File: src/rtl/dq_dispatch_queue.sv
// dq_dispatch_queue: first-word fall-through dispatch FIFO for DQ-format ops with registered stall and sticky overflow.
// Optional DQ_DISPATCH_STALL_COUNT_EN adds a saturating stall-cycle counter output.
module dq_dispatch_queue #(
    parameter int regWidth = 5,
    parameter int immWidth = 12,
    parameter int depth    = 4
) (
    input  logic                     clock_i,
    input  logic                     reset_i,
    input  logic                     enable_i,
    input  logic [regWidth-1:0]      reg1_i,
    input  logic [regWidth-1:0]      reg2_i,
    input  logic [1:0]               reg1Use_i,
    input  logic [1:0]               reg2Use_i,
    input  logic [immWidth-1:0]      imm_i,
    input  logic                     immFormat_i,
    input  logic                     bit_i,
    input  logic [2:0]               functionalUnitCode_i,
    output logic                     stall_o,
    output logic                     valid_o,
    input  logic                     ready_i,
    output logic [regWidth-1:0]      reg1_o,
    output logic [regWidth-1:0]      reg2_o,
    output logic [1:0]               reg1Use_o,
    output logic [1:0]               reg2Use_o,
    output logic                     bit_o,
    output logic [2:0]               functionalUnitCode_o,
    output logic [63:0]              imm_o,
    output logic [$clog2(depth):0]   count_o,
`ifdef DQ_DISPATCH_STALL_COUNT_EN
    output logic [15:0]              stallCount_o,
`endif
    output logic                     overflow_o
);
    localparam int aw = $clog2(depth);
    localparam int cw = aw + 1;

    typedef struct packed {
        logic [regWidth-1:0] reg1;
        logic [regWidth-1:0] reg2;
        logic [1:0]          reg1Use;
        logic [1:0]          reg2Use;
        logic [immWidth-1:0] imm;
        logic                immFormat;
        logic                dqBit;
        logic [2:0]          functionalUnitCode;
    } entry_t;

    entry_t          mem [depth];
    entry_t          head;
    logic [aw-1:0]   rd_ptr, wr_ptr, head_idx;
    logic [cw-1:0]   count, count_nxt;
    logic            full, push, pop;

    assign valid_o   = count != '0;
    assign full      = count == cw'(depth);
    assign pop       = valid_o & ready_i;
    assign push      = enable_i & (~full | pop);
    assign count_nxt = count + cw'(push) - cw'(pop);
    assign count_o   = count;

    // When empty, point at the last popped slot so head fields hold their values
    assign head_idx = valid_o ? rd_ptr : rd_ptr - aw'(1);
    assign head     = mem[head_idx];

    assign reg1_o               = head.reg1;
    assign reg2_o               = head.reg2;
    assign reg1Use_o            = head.reg1Use;
    assign reg2Use_o            = head.reg2Use;
    assign bit_o                = head.dqBit;
    assign functionalUnitCode_o = head.functionalUnitCode;
    assign imm_o = {{(64-immWidth){head.immFormat & head.imm[immWidth-1]}}, head.imm};

    always_ff @(posedge clock_i or negedge reset_i) begin
        if (!reset_i) begin
            rd_ptr     <= '0;
            wr_ptr     <= '0;
            count      <= '0;
            stall_o    <= 1'b0;
            overflow_o <= 1'b0;
            for (int i = 0; i < depth; i++) mem[i] <= '0;
        end else begin
            count   <= count_nxt;
            stall_o <= count_nxt >= cw'(depth - 1);
            if (pop) rd_ptr <= rd_ptr + aw'(1);
            if (push) begin
                mem[wr_ptr] <= '{reg1_i, reg2_i, reg1Use_i, reg2Use_i, imm_i, immFormat_i, bit_i,
                                 functionalUnitCode_i};
                wr_ptr      <= wr_ptr + aw'(1);
            end
            if (enable_i && full && !pop) overflow_o <= 1'b1;
        end
    end

`ifdef DQ_DISPATCH_STALL_COUNT_EN
    always_ff @(posedge clock_i or negedge reset_i) begin
        if (!reset_i) stallCount_o <= '0;
        else if (stall_o && stallCount_o != 16'hFFFF) stallCount_o <= stallCount_o + 16'd1;
    end
`endif
endmodule

File: config.mk
export PLATFORM = ihp-sg13g2
export DESIGN_NAME = dq_dispatch_queue
export DESIGN_NICKNAME = d
export VERILOG_FILES = /design/src/rtl/dq_dispatch_queue.sv
export SDC_FILE = /design/constraint.sdc
export NUM_CORES = 1
export LEC_CHECK = 0
export ABC_AREA = 1
export BUFFER_PORTS_ARGS = -buffer_cell sg13g2_buf_1
export CORE_UTILIZATION = 50
export CTS_CLUSTER_DIAMETER = 150
export DETAILED_ROUTE_END_ITERATION = 10
export PLACE_DENSITY_LB_ADDON = 0.12
export REMOVE_ABC_BUFFERS = 1
export SLEW_MARGIN = 20
export SYNTH_ARGS = -nofsm -noshare
export SYNTH_HDL_FRONTEND = slang
export SYNTH_SLANG_ARGS = --single-unit
File: constraint.sdc
create_clock -name clock_i -period 2.9 [get_ports clock_i]
set_clock_uncertainty 0.15 [all_clocks]
set_input_delay 0.29 -clock clock_i [delete_from_list [all_inputs] [get_ports clock_i]]
set_output_delay 0.29 -clock clock_i [all_outputs]
set_load 0.02 [all_outputs]
-- After elaboration in Yosys (flattened, before gate mapping)
Cells that the tools add are included.
- input bits: 35
- logic and storage cells: 66
- output and inout port bits: 88
- bits in registers: 133
- magnitude comparators: 4
- reduce and logical (&&, ||, !) cells: 5
- add/sub/neg operators: 5
- bitwise operators: 7
- equal/unequal tests: 1
- mux-type cells: 7
- operators by type and width (kind ; number):
    $bwmux 124 ; 1
    $mux 31 ; 3
    $bmux 31 s2 ; 1
    $demux 31 s2 ; 1
    $ge 3x3->1 const B ; 2
    $not 2->3 ; 2
    $add 2x1->2 const B ; 2
    $add 3x1->3 ; 1
    $and 1x1->1 ; 3
    $eq 3x3->1 const B ; 1
    $ge 3x2->1 const B ; 1
    $logic_and 1x1->1 ; 3
    $lt 3x1->1 const B ; 1
    $reduce_bool 3->1 ; 1
    $sub 3x1->3 ; 1
    $mux 2 ; 1
    $sub 2x1->2 const B ; 1
    $logic_not 1->1 ; 1
    $not 1->1 ; 1
    $or 1x1->1 ; 1

-- Depth between registers and ports, before layout
Gate-level depths: netlist (run 1).
- depth after elaboration: 7
- depth in mapped cells: 11

-- Worst setup path after synthesis (run 1)
Ideal clock, no wire load.
- kind: register to output
- start point: register count[1], in the netlist count_o[1]
- end point: output imm_o[13]
- buffers on the path: 3
- path slack: 0.772 ns
- arrival time: 1.688 ns
- cell stages (with the launch flop): 12
- required time: 2.460 ns
- cells stage by stage: dfrbpq_1 -> nor2_2 -> nand2_2 -> or2_1 -> nand2_2 -> buf_8 -> inv_8 -> buf_16 -> o21ai_1 -> nand2_2 -> nor2_2 -> buf_1
- word-level cells in the longest chain between the ends: 7
- ends and longest elaborated chain (item ; line ; RTL):
    start, declared ; 52 ; logic [cw-1:0] count, count_nxt;
    start signal, assigned ; 83 ; count <= count_nxt;
    $reduce_bool 3->1 ; 55 ; assign valid_o = count != '0;
    via valid_o ; 20 ; output logic valid_o,
    $mux 2 ; 63 ; assign head_idx = valid_o ? rd_ptr : rd_ptr - aw'(1);
    $not 2->3 (not written as such) ; 64 ; assign head = mem[head_idx];
    $bmux 31 s2 ; 64 ;
    $mux 31 (not written as such) (2 in series) ; 64 ;
    $and 1x1->1 ; 72 ; assign imm_o = {{(64-immWidth){head.immFormat & head.imm[immWidth-1]}}, head.imm};
    end, declared ; 28 ; output logic [63:0] imm_o,
The timed path passes the listed nets, and every way through them passes these cells. The select of a mux whose other input is x is not followed.

-- Final worst setup path (run 1)
- start point: register count[1], in the netlist count_o[1]
- end point: output imm_o[0]
- word-level cells in the longest chain between the ends: 6
- ends and longest elaborated chain (item ; line):
    $reduce_bool 3->1 ; 55
    $mux 2 ; 63
    $not 2->3 (not written as such) ; 64
    $bmux 31 s2 ; 64
    $mux 31 (not written as such) (2 in series) ; 64
Every way passes these cells. The select of a mux whose other input is x is not followed.

==> results of run 1 <==
[metrics by stage]
stage / worst slack [ps] / instance area [sq um]
global route: 27.8 / 14000
detailed placement: 527 / 12100
finish: 261 / 14000
CTS: 134 / 13900
global placement: 647 / 12100
floorplan: -2530 / 10600
[kinds of logic after synthesis]
| logic type | count (synthesis) |
|---|---|
| AOI/OAI and AO/OA | 221 |
| muxes | 1 |
| and+or+nand+nor | 213 |
| DFF | 133 |
| buffers and inverters | 144 |
| xor gates and xnor gates | 7 |
[worst paths after layout]
kind | endpoint | depth (start not counted) | slack, ps | startpoint
max in group asynchronous | mem[70] | 4 | 1710 | reset_i
setup reg to reg | mem[17] | 8 | 1040 | count_o[1]
min in group asynchronous | mem[77] | 1 | 120 | reset_i
hold / removal | mem[24] | 3 | 2 | reg2_i[3]
hold reg to reg | overflow_o | 1 | 130 | overflow_o
setup / recovery | imm_o[0] | 12 | 260 | count_o[1]
[layer usage]
layer,GRT usage (%),up-vias,wire (um)
Metal3,14.4,78,10600
Metal4,0.167,3,422
Metal5,0,-,29
Metal1,-,2808,-
Metal2,21.5,2558,11600
[area by class of cell]
cell class | count | area share, %
clock buffer | 49 | 10.8
multi-input combinational | 442 | 27.1
inverter | 45 | 1.86
timing repair buffer | 234 | 13.4
sequential | 133 | 46.7
clock inverter | 5 | 0.195
[sequential cells by signal, summed over array words and instances (netlist names)]
name	cells
stall_o	1
wr_ptr	2
overflow_o	1
count_o	3
rd_ptr	2
mem	124
[critical path: cells and delay by family, from the launching register on]
family                 cells  cell delay (ps)
and+or+nand+nor            4              480
buffers and inverters      6              950
AOI/OAI and AO/OA          2              180
DFF                        1              230
[timing repair]
item	4_1_cts	5_1_grt
setup buffers	0	0
resized for setup	0	5
hold buffers	17	0
endpoints found under the hold margin	40	0
setup endpoints to repair	0	13
[synth_stat cells]
cell             count  area share, %
sg13g2_nor2_2        2           0.19
sg13g2_a21oi_2       2           0.25
sg13g2_or2_1         1          0.079
sg13g2_mux2_1        1           0.16
sg13g2_o21ai_1      98            7.7
sg13g2_a22oi_1      30            2.8
sg13g2_nand3_1       7           0.55
sg13g2_nor2b_1       1          0.079
sg13g2_buf_1        51            3.2
sg13g2_buf_16        1           0.39
sg13g2_inv_1        43            2.0
sg13g2_dfrbpq_1    133             57
sg13g2_xnor2_1       5           0.63
sg13g2_nor2_1       32            2.0
sg13g2_nand2_1     162             10
sg13g2_nand2b_1      3           0.24
sg13g2_inv_8         1           0.16
sg13g2_a21oi_1      91            7.2
sg13g2_inv_2         1          0.063
sg13g2_buf_4        14            1.8
sg13g2_nand2_2       4           0.38
sg13g2_xor2_1        2           0.25
sg13g2_buf_2        30            2.4
sg13g2_buf_8         3           0.61
sg13g2_nor3_1        1          0.079
[cells in the final DEF (no fill, tap or decap), drive strengths merged]
cell,Yosys,routed
a21oi,93,93
a22oi,30,30
buf,99,266
dfrbpq,133,133
dlygate4sd3,0,17
inv,45,50
mux2,1,1
nand2,166,166
nand2b,3,3
nand3,7,7
nor2,34,34
nor2b,1,1
nor3,1,1
o21ai,98,98
or2,1,1
xnor2,5,5
xor2,2,2
==> tab_implementation.tex, run 1 <==
\begin{tabular}{lr}
\hline
Metric & Value \\
\hline
\multicolumn{2}{l}{\textbf{Logic synthesis}} \\
\quad Number of different library cells in the post-synthesis netlist & 25 \\
\quad Mapped Cells & 719 \\
\quad Post-synthesis mux area share & 0.158\% \\
\quad XOR/XNOR share of the synthesized area & 0.882\% \\
\quad Compound-gate portion of the synthesized area & 18.0\% \\
\quad Register bit count reported by yosys & 133 \\
\quad Warning count from the yosys run & 1 \\
\quad Fraction of the yosys area taken by sequential cells & 56.6\% \\
\quad Post-Synthesis Mean Instance Area & 16.0 sq um \\
\quad Post-synthesis share of cell area spent on and, or, nand and nor gates & 13.8\% \\
\quad Main combinational cell family by area after synthesis & compound AO/OA/AOI/OAI gates \\
\quad Post-Synthesis Cell Area & 0.0115 sq mm \\
\multicolumn{2}{l}{\textbf{Finish}} \\
\quad Total of fill cells in the finished design & 1195 \\
\quad Sequential cell area & 0.00652 sq mm \\
\quad Area of combinational cells with multiple inputs & 0.00378 sq mm \\
\quad Share of the core filled with cells in the final layout & 62.6\% \\
\quad Number of nets in the layout & 940 \\
\quad Count of non-filler cells in the finished layout & 908 \\
\quad Area overhead of the layout relative to synthesis & 21.1\% \\
\quad \# diodes & 0 \\
\quad Fraction of final layout cells with drive strength greater than 1 & 7.27\% \\
\multicolumn{2}{l}{\textbf{Detailed routing}} \\
\quad Number of remaining DRC errors & 0 \\
\quad Starting DRC count in detailed routing & 226 \\
\quad Routed wire per std cell & 25.0 um \\
\quad Via count normalized by instance count & 6.00 \\
\quad Post-detailed-routing wire length & 22700 um \\
\quad Number of nets with antenna violations after routing & 0 \\
\quad Total iterations of the first detailed-routing run & 4 \\
\quad Via count & 5447 \\
\multicolumn{2}{l}{\textbf{Clocking}} \\
\quad Library cell used as clock root buffer & sg13g2\_buf\_8 \\
\quad Maximum clock insertion buffer count & 3 \\
\quad Clock latency at the later pin of the worst-skew pair & 360 ps \\
\quad Number of H-tree levels & 5 \\
\quad Number of clock sinks seen by CTS & 133 \\
\quad Clock buffers created by TritonCTS & 49 \\
\quad CTS tree & built \\
\quad Worst-path clk slew & 20 ps \\
\multicolumn{2}{l}{\textbf{Floorplan}} \\
\quad N\_taps & 0 \\
\quad Die ar. & 0.0349 sq mm \\
\quad I/O pin count & 123 \\
\quad Core area & 0.0223 sq mm \\
\quad Initial core utilization & 51.7\% \\
\quad Height of the die & 187 um \\
\quad Std cell rows & 39 \\
\quad Die boundary width & 187 um \\
\multicolumn{2}{l}{\textbf{Outcome}} \\
\quad Result of the run & finished with violations \\
\quad Violated checks & fanout limit \\
\multicolumn{2}{l}{\textbf{Timing}} \\
\quad WHS & 2.09 ps \\
\quad Final setup violation count & 0 \\
\quad Setup repair after global routing missed its margin & no \\
\quad Worst slew margin relative to its limit & 79.1\% \\
\quad Period Utilization, post-route & 91.0\% \\
\quad Upper clock frequency limit & 379 MHz \\
\quad Transition time at the pin with the least slew margin & 525 ps \\
\quad Max-fanout violation count & 1 \\
\quad Final Hold Viols & 0 \\
\quad Sum of negative setup slack & 0 ps \\
\quad Shortest period the worst path allows & 2640 ps \\
\quad Final count of pins violating max slew & 0 \\
\multicolumn{2}{l}{\textbf{Placed design}} \\
\quad Count of input and output buffers & 122 \\
\quad Dpl cells & 837 \\
\quad Detail Placement HPWL & 16800 um \\
\quad RD Place Congestion & 0.496 \\
\multicolumn{2}{l}{\textbf{GRT}} \\
\quad Overflow after GRT & 0 \\
\quad Maximum number of pins on one net before global-route repair & 17 \\
\quad Number of global-route vias before repair & 5682 \\
\quad Number of antenna violations at the first check in global routing & 0 \\
\quad First-pass GRT wire length & 36100 um \\
\quad Overall global routing resource usage & 8.84\% \\
\multicolumn{2}{l}{\textbf{Critical path}} \\
\quad Setup Crit Path Kind & reg2out \\
\quad Most prevalent standard cell on the critical path & sg13g2\_buf\_1 \\
\quad Sort of element at the start of the critical path & flip-flop \\
\quad Stage delay of the slowest cell on the critical path & 230 ps \\
\quad Required time worst endpoint & 2460 ps \\
\quad Maximum fanout count along the critical path & 8 \\
\quad Crit path capture type & output port \\
\quad Slowest cell on the critical path & sg13g2\_dfrbpq\_1 \\
\quad Sequence of cells on the critical path & nor2\_2 -> nand2\_2 -> or2\_1 -> nand2\_2 -> buf\_1 -> buf\_1 -> buf\_1 -> buf\_2 -> buf\_2 -> a21oi\_1 -> a22oi\_1 -> buf\_1 \\
\quad Worst path arrival time & 2200 ps \\
\multicolumn{2}{l}{\textbf{Worst hold path}} \\
\quad Hold crit path type & in2reg \\
\multicolumn{2}{l}{\textbf{Flow run}} \\
\quad Max capacitance violation total & 0 \\
\hline
\end{tabular}
Power of run 1 is not shown: default switching activity piles up to over one toggle a cycle in this logic, so the estimate is an artifact.
==> inputs of run 2 (changes only) <==
PLACE_DENSITY = 0.74   (was unset)
PLACE_DENSITY_LB_ADDON = unset   (was 0.12)
==> tab_implementation.tex, run 2 (synthesis gave the netlist of run 1 again) <==
\begin{tabular}{lr}
\hline
Metric & Value \\
\hline
\multicolumn{2}{l}{\textbf{Outcome}} \\
\quad Result of the run & finished with violations \\
\quad Violated checks & fanout limit \\
\multicolumn{2}{l}{\textbf{Timing}} \\
\quad Final Hold Viols & 0 \\
\quad Max-fanout violation count & 1 \\
\quad Final setup violation count & 0 \\
\quad Upper clock frequency limit & 373 MHz \\
\quad Final count of pins violating max slew & 0 \\
\quad Transition time at the pin with the least slew margin & 408 ps \\
\quad Shortest period the worst path allows & 2680 ps \\
\quad WHS & 11.8 ps \\
\quad Worst slew margin relative to its limit & 83.7\% \\
\quad Period Utilization, post-route & 92.5\% \\
\multicolumn{2}{l}{\textbf{Floorplan}} \\
\quad Die ar. & 0.0349 sq mm \\
\quad Height of the die & 187 um \\
\quad Core area & 0.0223 sq mm \\
\quad Die boundary width & 187 um \\
\quad I/O pin count & 123 \\
\quad Std cell rows & 39 \\
\quad Initial core utilization & 51.7\% \\
\quad N\_taps & 0 \\
\multicolumn{2}{l}{\textbf{Critical path}} \\
\quad Slowest cell on the critical path & sg13g2\_dfrbpq\_1 \\
\quad Worst path arrival time & 2240 ps \\
\quad Top delay family on crit path & buffers and inverters \\
\quad Setup Crit Path Kind & reg2out \\
\quad Required time worst endpoint & 2460 ps \\
\quad Stage delay of the slowest cell on the critical path & 230 ps \\
\quad Crit path capture type & output port \\
\quad Sort of element at the start of the critical path & flip-flop \\
\quad Maximum fanout count along the critical path & 8 \\
\quad Sequence of cells on the critical path & nor2\_2 -> nand2\_2 -> or2\_1 -> nand2\_2 -> buf\_1 -> buf\_1 -> buf\_1 -> buf\_1 -> a21oi\_1 -> a22oi\_1 -> buf\_1 \\
\quad Most prevalent standard cell on the critical path & sg13g2\_buf\_1 \\
\quad Critical path buffer and inverter count & 5 \\
\multicolumn{2}{l}{\textbf{Detailed routing}} \\
\quad Amount of wire on Metal3 after detailed routing & 10800 um \\
\quad Post-detailed-routing wire length & 23500 um \\
\quad Total iterations of the first detailed-routing run & 4 \\
\quad Highest signal layer in the routed design & Metal4 \\
\quad Metal2 WL & 12000 um \\
\quad Via count & 5540 \\
\quad Starting DRC count in detailed routing & 274 \\
\quad Number of remaining DRC errors & 0 \\
\quad Metal4 wirelength from detailed routing & 685 um \\
\quad Number of nets with antenna violations after routing & 0 \\
\quad Via count normalized by instance count & 6.07 \\
\quad Routed wire per std cell & 25.8 um \\
\multicolumn{2}{l}{\textbf{Clocking}} \\
\quad Number of clock sinks seen by CTS & 133 \\
\quad Maximum clock insertion buffer count & 3 \\
\quad CTS tree & built \\
\quad Worst-path clk slew & 20 ps \\
\quad Clock latency at the later pin of the worst-skew pair & 360 ps \\
\quad Clock buffers created by TritonCTS & 49 \\
\quad Number of H-tree levels & 5 \\
\quad Library cell used as clock root buffer & sg13g2\_buf\_8 \\
\multicolumn{2}{l}{\textbf{Flow run}} \\
\quad Max capacitance violation total & 0 \\
\multicolumn{2}{l}{\textbf{GRT}} \\
\quad Overall global routing resource usage & 9.18\% \\
\quad Number of antenna violations at the first check in global routing & 0 \\
\quad First-pass GRT wire length & 37400 um \\
\quad Maximum number of pins on one net before global-route repair & 17 \\
\quad Number of global-route vias before repair & 5673 \\
\quad Overflow after GRT & 0 \\
\multicolumn{2}{l}{\textbf{Finish}} \\
\quad Commonest cells after routing, fill and taps aside & 210 x sg13g2\_buf\_1, 162 x sg13g2\_nand2\_1, 133 x sg13g2\_dfrbpq\_1 \\
\quad Most common cell after layout, fill and taps aside & sg13g2\_buf\_1 \\
\quad Register with the most flip-flops & mem \\
\quad Total of fill cells in the finished design & 1105 \\
\quad Post-route cell area & 0.0140 sq mm \\
\quad Area overhead of the layout relative to synthesis & 21.7\% \\
\quad Flip-flop count of the largest register, all copies and words added & 124 \\
\quad Fraction of final layout cells with drive strength greater than 1 & 7.56\% \\
\quad \# diodes & 0 \\
\quad Number of nets in the layout & 945 \\
\multicolumn{2}{l}{\textbf{Worst hold path}} \\
\quad Hold crit path type & in2reg \\
\multicolumn{2}{l}{\textbf{Placed design}} \\
\quad RD Place Congestion & 0.490 \\
\quad Total cell area at the placement stage & 0.0121 sq mm \\
\quad Count of input and output buffers & 122 \\
\quad Detail Placement HPWL & 17300 um \\
\hline
\end{tabular}
## run 2: cell count changes in the layout (fill, tap and decap cells not counted), sizes merged
cell         delta
buf             +3
dlygate4sd3     +2
## run 2: final timing paths
path                       cells past startpoint         to          from  slack, ps
setup / recovery                              11  reg2_o[2]    count_o[1]        220
min in group asynchronous                      1    mem[57]       reset_i         90
hold reg to reg                                2    mem[46]       mem[46]        140
setup reg to reg                               9    mem[18]    count_o[1]       1040
hold / removal                                 3    mem[79]  reg2Use_i[0]         10
max in group asynchronous                      4    mem[97]       reset_i       1730
## run 2: through the flow
stage,setup WS [ps],TNS (ps),util [%],cells
finish,217,0,62.9,913
global route,-5.65,-5.65,62.9,913
CTS,49.1,0,62.5,906
detailed placement,453,0,54.4,835
global placement,612,0,54.4,835
floorplan,-2530,-131810,-,620
## run 2: cell type report
class	instances	area [sq um]	area share, %
clock buffers	49	1500	10.7
clock inverters	5	27.2	0.194
inverters	45	259	1.85
multi-input cells	442	3780	27.0
flip-flops and latches	133	6520	46.5
repair buffers	239	1930	13.8
## run 2: layer usage
layer / global-route usage, % / up-vias
Metal3: 14.6 / 132
Metal2: 22.8 / 2590
Metal5: 0 / -
Metal1: - / 2818
Metal4: 0.180 / 0
## run 2: repair_timing
action,4_1_cts,5_1_grt
endpoints found under the setup margin,0,23
endpoints found under the hold margin,41,2
hold buffers,17,2
setup buffers,0,5
gates resized for setup,0,9
## run 2: worst register-to-register path: cells and delay by family, from the launching register on
| family | cells | stage delay [ps] |
|---|---|---|
| buffers and inverters | 4 | 640 |
| AOI/OAI and AO/OA | 2 | 210 |
| DFF | 1 | 240 |
| and+or+nand+nor | 3 | 480 |
Power of run 2 is left out for the same reason.
==> inputs of run 3 (changes only) <==
ABC_AREA = unset   (was 1)
==> tab_implementation.tex, run 3 <==
\begin{tabular}{lr}
\hline
Metric & Value \\
\hline
\multicolumn{2}{l}{\textbf{GRT}} \\
\quad First-pass GRT wire length & 31000 um \\
\quad Number of global-route vias before repair & 4461 \\
\quad Maximum number of pins on one net before global-route repair & 17 \\
\quad Number of antenna violations at the first check in global routing & 0 \\
\quad Overall global routing resource usage & 7.84\% \\
\quad Overflow after GRT & 0 \\
\multicolumn{2}{l}{\textbf{Logic synthesis}} \\
\quad Post-synthesis cell type with the largest combined area & sg13g2\_dfrbpq\_1 \\
\quad Warning count from the yosys run & 1 \\
\quad Register bit count reported by yosys & 133 \\
\quad Library cell with the highest instance count after synthesis & sg13g2\_dfrbpq\_1 \\
\quad Fraction of the yosys area taken by sequential cells & 56.6\% \\
\quad Cell types occupying the most area after synthesis & sg13g2\_dfrbpq\_1 57\%, sg13g2\_mux2\_1 20\%, sg13g2\_mux4\_1 9.6\% \\
\quad Fraction of synthesized cell area taken by the top area cell type & 56.6\% \\
\quad Mapped Cells & 434 \\
\quad Post-Synthesis Mean Instance Area & 26.5 sq um \\
\quad Post-Synthesis Cell Area & 0.0115 sq mm \\
\quad Most used flip-flop cell after synthesis & sg13g2\_dfrbpq\_1 \\
\quad Number of different library cells in the post-synthesis netlist & 29 \\
\quad Top cells by instance count after synthesis & 133 x sg13g2\_dfrbpq\_1, 129 x sg13g2\_mux2\_1, 54 x sg13g2\_buf\_1 \\
\multicolumn{2}{l}{\textbf{Worst hold path}} \\
\quad Worst hold start & imm\_i[6] \\
\quad Hold crit path type & in2reg \\
\quad Hold depth & 2 \\
\quad Hold EP & mem[104] \\
\multicolumn{2}{l}{\textbf{Clocking}} \\
\quad Library cell used as clock root buffer & sg13g2\_buf\_8 \\
\quad Post-CTS Setup Inserts & 0 \\
\quad Worst-path clk slew & 30 ps \\
\quad Clock buffers created by TritonCTS & 49 \\
\quad Total of hold buffers inserted after clock tree synthesis & 11 \\
\quad Maximum clock insertion buffer count & 3 \\
\quad Number of clock sinks seen by CTS & 133 \\
\quad Clock latency at the later pin of the worst-skew pair & 360 ps \\
\quad Number of H-tree levels & 5 \\
\quad CTS tree & built \\
\quad PostCTS Resize Cnt & 0 \\
\multicolumn{2}{l}{\textbf{Finish}} \\
\quad Most common cell after layout, fill and taps aside & sg13g2\_buf\_1 \\
\quad Count of non-filler cells in the finished layout & 610 \\
\quad Flip-flop count of the largest register, all copies and words added & 124 \\
\quad Fraction of final layout cells with drive strength greater than 1 & 10.2\% \\
\quad Register with the most flip-flops & mem \\
\quad Area overhead of the layout relative to synthesis & 19.9\% \\
\quad \# diodes & 0 \\
\quad Number of nets in the layout & 642 \\
\quad Commonest cells after routing, fill and taps aside & 175 x sg13g2\_buf\_1, 133 x sg13g2\_dfrbpq\_1, 129 x sg13g2\_mux2\_1 \\
\multicolumn{2}{l}{\textbf{Placed design}} \\
\quad RD Place Congestion & 0.616 \\
\quad Count of input and output buffers & 122 \\
\quad Detail Placement HPWL & 14500 um \\
\quad Dpl cells & 538 \\
\multicolumn{2}{l}{\textbf{Critical path}} \\
\quad Sequence of cells on the critical path & nor3\_2 -> xnor2\_1 -> buf\_1 -> buf\_1 -> mux4\_1 -> buf\_1 \\
\quad Maximum fanout count along the critical path & 7 \\
\quad Worst r2r dst & mem[114] \\
\quad Stage delay of the slowest cell on the critical path & 350 ps \\
\quad Worst reg2reg setup slack & 950 ps \\
\quad Sort of element at the start of the critical path & flip-flop \\
\quad Setup Crit Path Kind & reg2out \\
\quad Worst reg-to-reg path cell count & 7 \\
\quad Worst setup startpoint & count\_o[0] \\
\quad Crit path capture type & output port \\
\quad Most prevalent standard cell on the critical path & sg13g2\_buf\_1 \\
\quad Reg-to-reg critical path startpoint & count\_o[2] \\
\quad Slowest cell on the critical path & sg13g2\_buf\_1 \\
\quad Required time worst endpoint & 2460 ps \\
\quad Worst path arrival time & 2200 ps \\
\multicolumn{2}{l}{\textbf{Detailed routing}} \\
\quad Number of remaining DRC errors & 0 \\
\quad Post-detailed-routing wire length & 19900 um \\
\quad Routed wire per std cell & 32.7 um \\
\quad Via count normalized by instance count & 6.38 \\
\quad Via count & 3890 \\
\quad Starting DRC count in detailed routing & 122 \\
\quad Total iterations of the first detailed-routing run & 4 \\
\quad Number of nets with antenna violations after routing & 0 \\
\multicolumn{2}{l}{\textbf{Timing}} \\
\quad Final count of pins violating max slew & 0 \\
\quad Upper clock frequency limit & 379 MHz \\
\quad Max-fanout violation count & 1 \\
\quad Transition time at the pin with the least slew margin & 741 ps \\
\quad Worst slew margin relative to its limit & 70.4\% \\
\quad Final Hold Viols & 0 \\
\quad Setup repair after global routing missed its margin & no \\
\quad Period Utilization, post-route & 91.0\% \\
\quad Final setup violation count & 0 \\
\quad Shortest period the worst path allows & 2640 ps \\
\multicolumn{2}{l}{\textbf{Floorplan}} \\
\quad Core area & 0.0223 sq mm \\
\quad N\_taps & 0 \\
\quad Height of the die & 187 um \\
\quad I/O pin count & 123 \\
\quad Die boundary width & 187 um \\
\quad Die ar. & 0.0348 sq mm \\
\quad Initial core utilization & 51.6\% \\
\quad Std cell rows & 39 \\
\multicolumn{2}{l}{\textbf{Outcome}} \\
\quad Result of the run & finished with violations \\
\quad Violated checks & fanout limit \\
\multicolumn{2}{l}{\textbf{Flow run}} \\
\quad Max capacitance violation total & 0 \\
\hline
\end{tabular}
[run 3: changes by cell type after synthesis, sizes merged, moves of 8 or more]
| cell | delta |
|---|---|
| o21ai | -93 |
| nand2 | -164 |
| a21oi | -90 |
| buf | -19 |
| a22oi | -30 |
| mux4 | +29 |
| nor2 | -30 |
| inv | -39 |
| nor3 | +8 |
| mux2 | +128 |
[run 3: cells by family after synthesis]
| kind of cell | count (synthesis) | synth area share [%] |
|---|---|---|
| AO/OA/AOI/OAI | 10 | 0.883 |
| XOR/XNOR | 7 | 0.883 |
| buffers and inverters | 86 | 8.17 |
| flip-flops | 133 | 56.6 |
| multiplexers | 158 | 30.0 |
| AND/OR/NAND/NOR | 40 | 3.45 |
[run 3: area by class of cell]
type,count,area (sq um)
fillers,1018,8500
flip-flops and latches,133,6520
multi-input cells,215,4050
repair buffers,202,1660
clock buffers,49,1500
inverters,6,38.1
clock inverters,5,27.2
[run 3: stage by stage]
stage | TNS (ps) | hold WS, ps | setup slack [ps] | util, % | instance area, sq um
6_report | 0 | 13.2 | 262 | 61.9 | 13800
3_5_place_dp | 0 | 136 | 592 | 53.7 | 12000
2_1_floorplan | -147640 | 147 | -2610 | - | 10600
4_1_cts | 0 | 0.656 | 208 | 61.3 | 13700
5_1_grt | 0 | 1.66 | 92.8 | 61.9 | 13800
3_3_place_gp | 0 | 131 | 696 | 53.7 | 12000
[run 3: critical path, delay by kind of cell, from the launching register on]
kind                   cells  cell delay (ps)
flip-flops                 1              210
multiplexers               1              310
XOR/XNOR                   1              300
buffers and inverters      3              810
AND/OR/NAND/NOR            1              210
[run 3: how the worst max path moves through the flow]
stage / depth (start not counted) / slack, ps / end
2_1_floorplan: 4 / -2610 / imm_o[12]
3_3_place_gp: 6 / 700 / imm_o[10]
3_5_place_dp: 6 / 590 / imm_o[10]
4_1_cts: 6 / 210 / imm_o[10]
5_1_grt: 6 / 90 / imm_o[10]
6_report: 6 / 260 / imm_o[10]
[run 3: per-layer routing]
layer	vias up	routed length (um)	part of all wire [%]	track usage [%]
Metal2	1857	9810	49	17.7
Metal5	-	0	0	0
Metal1	2006	-	-	-
Metal3	27	9970	50	13.9
Metal4	0	144	0.72	0
Power of run 3 is left out for the same reason.
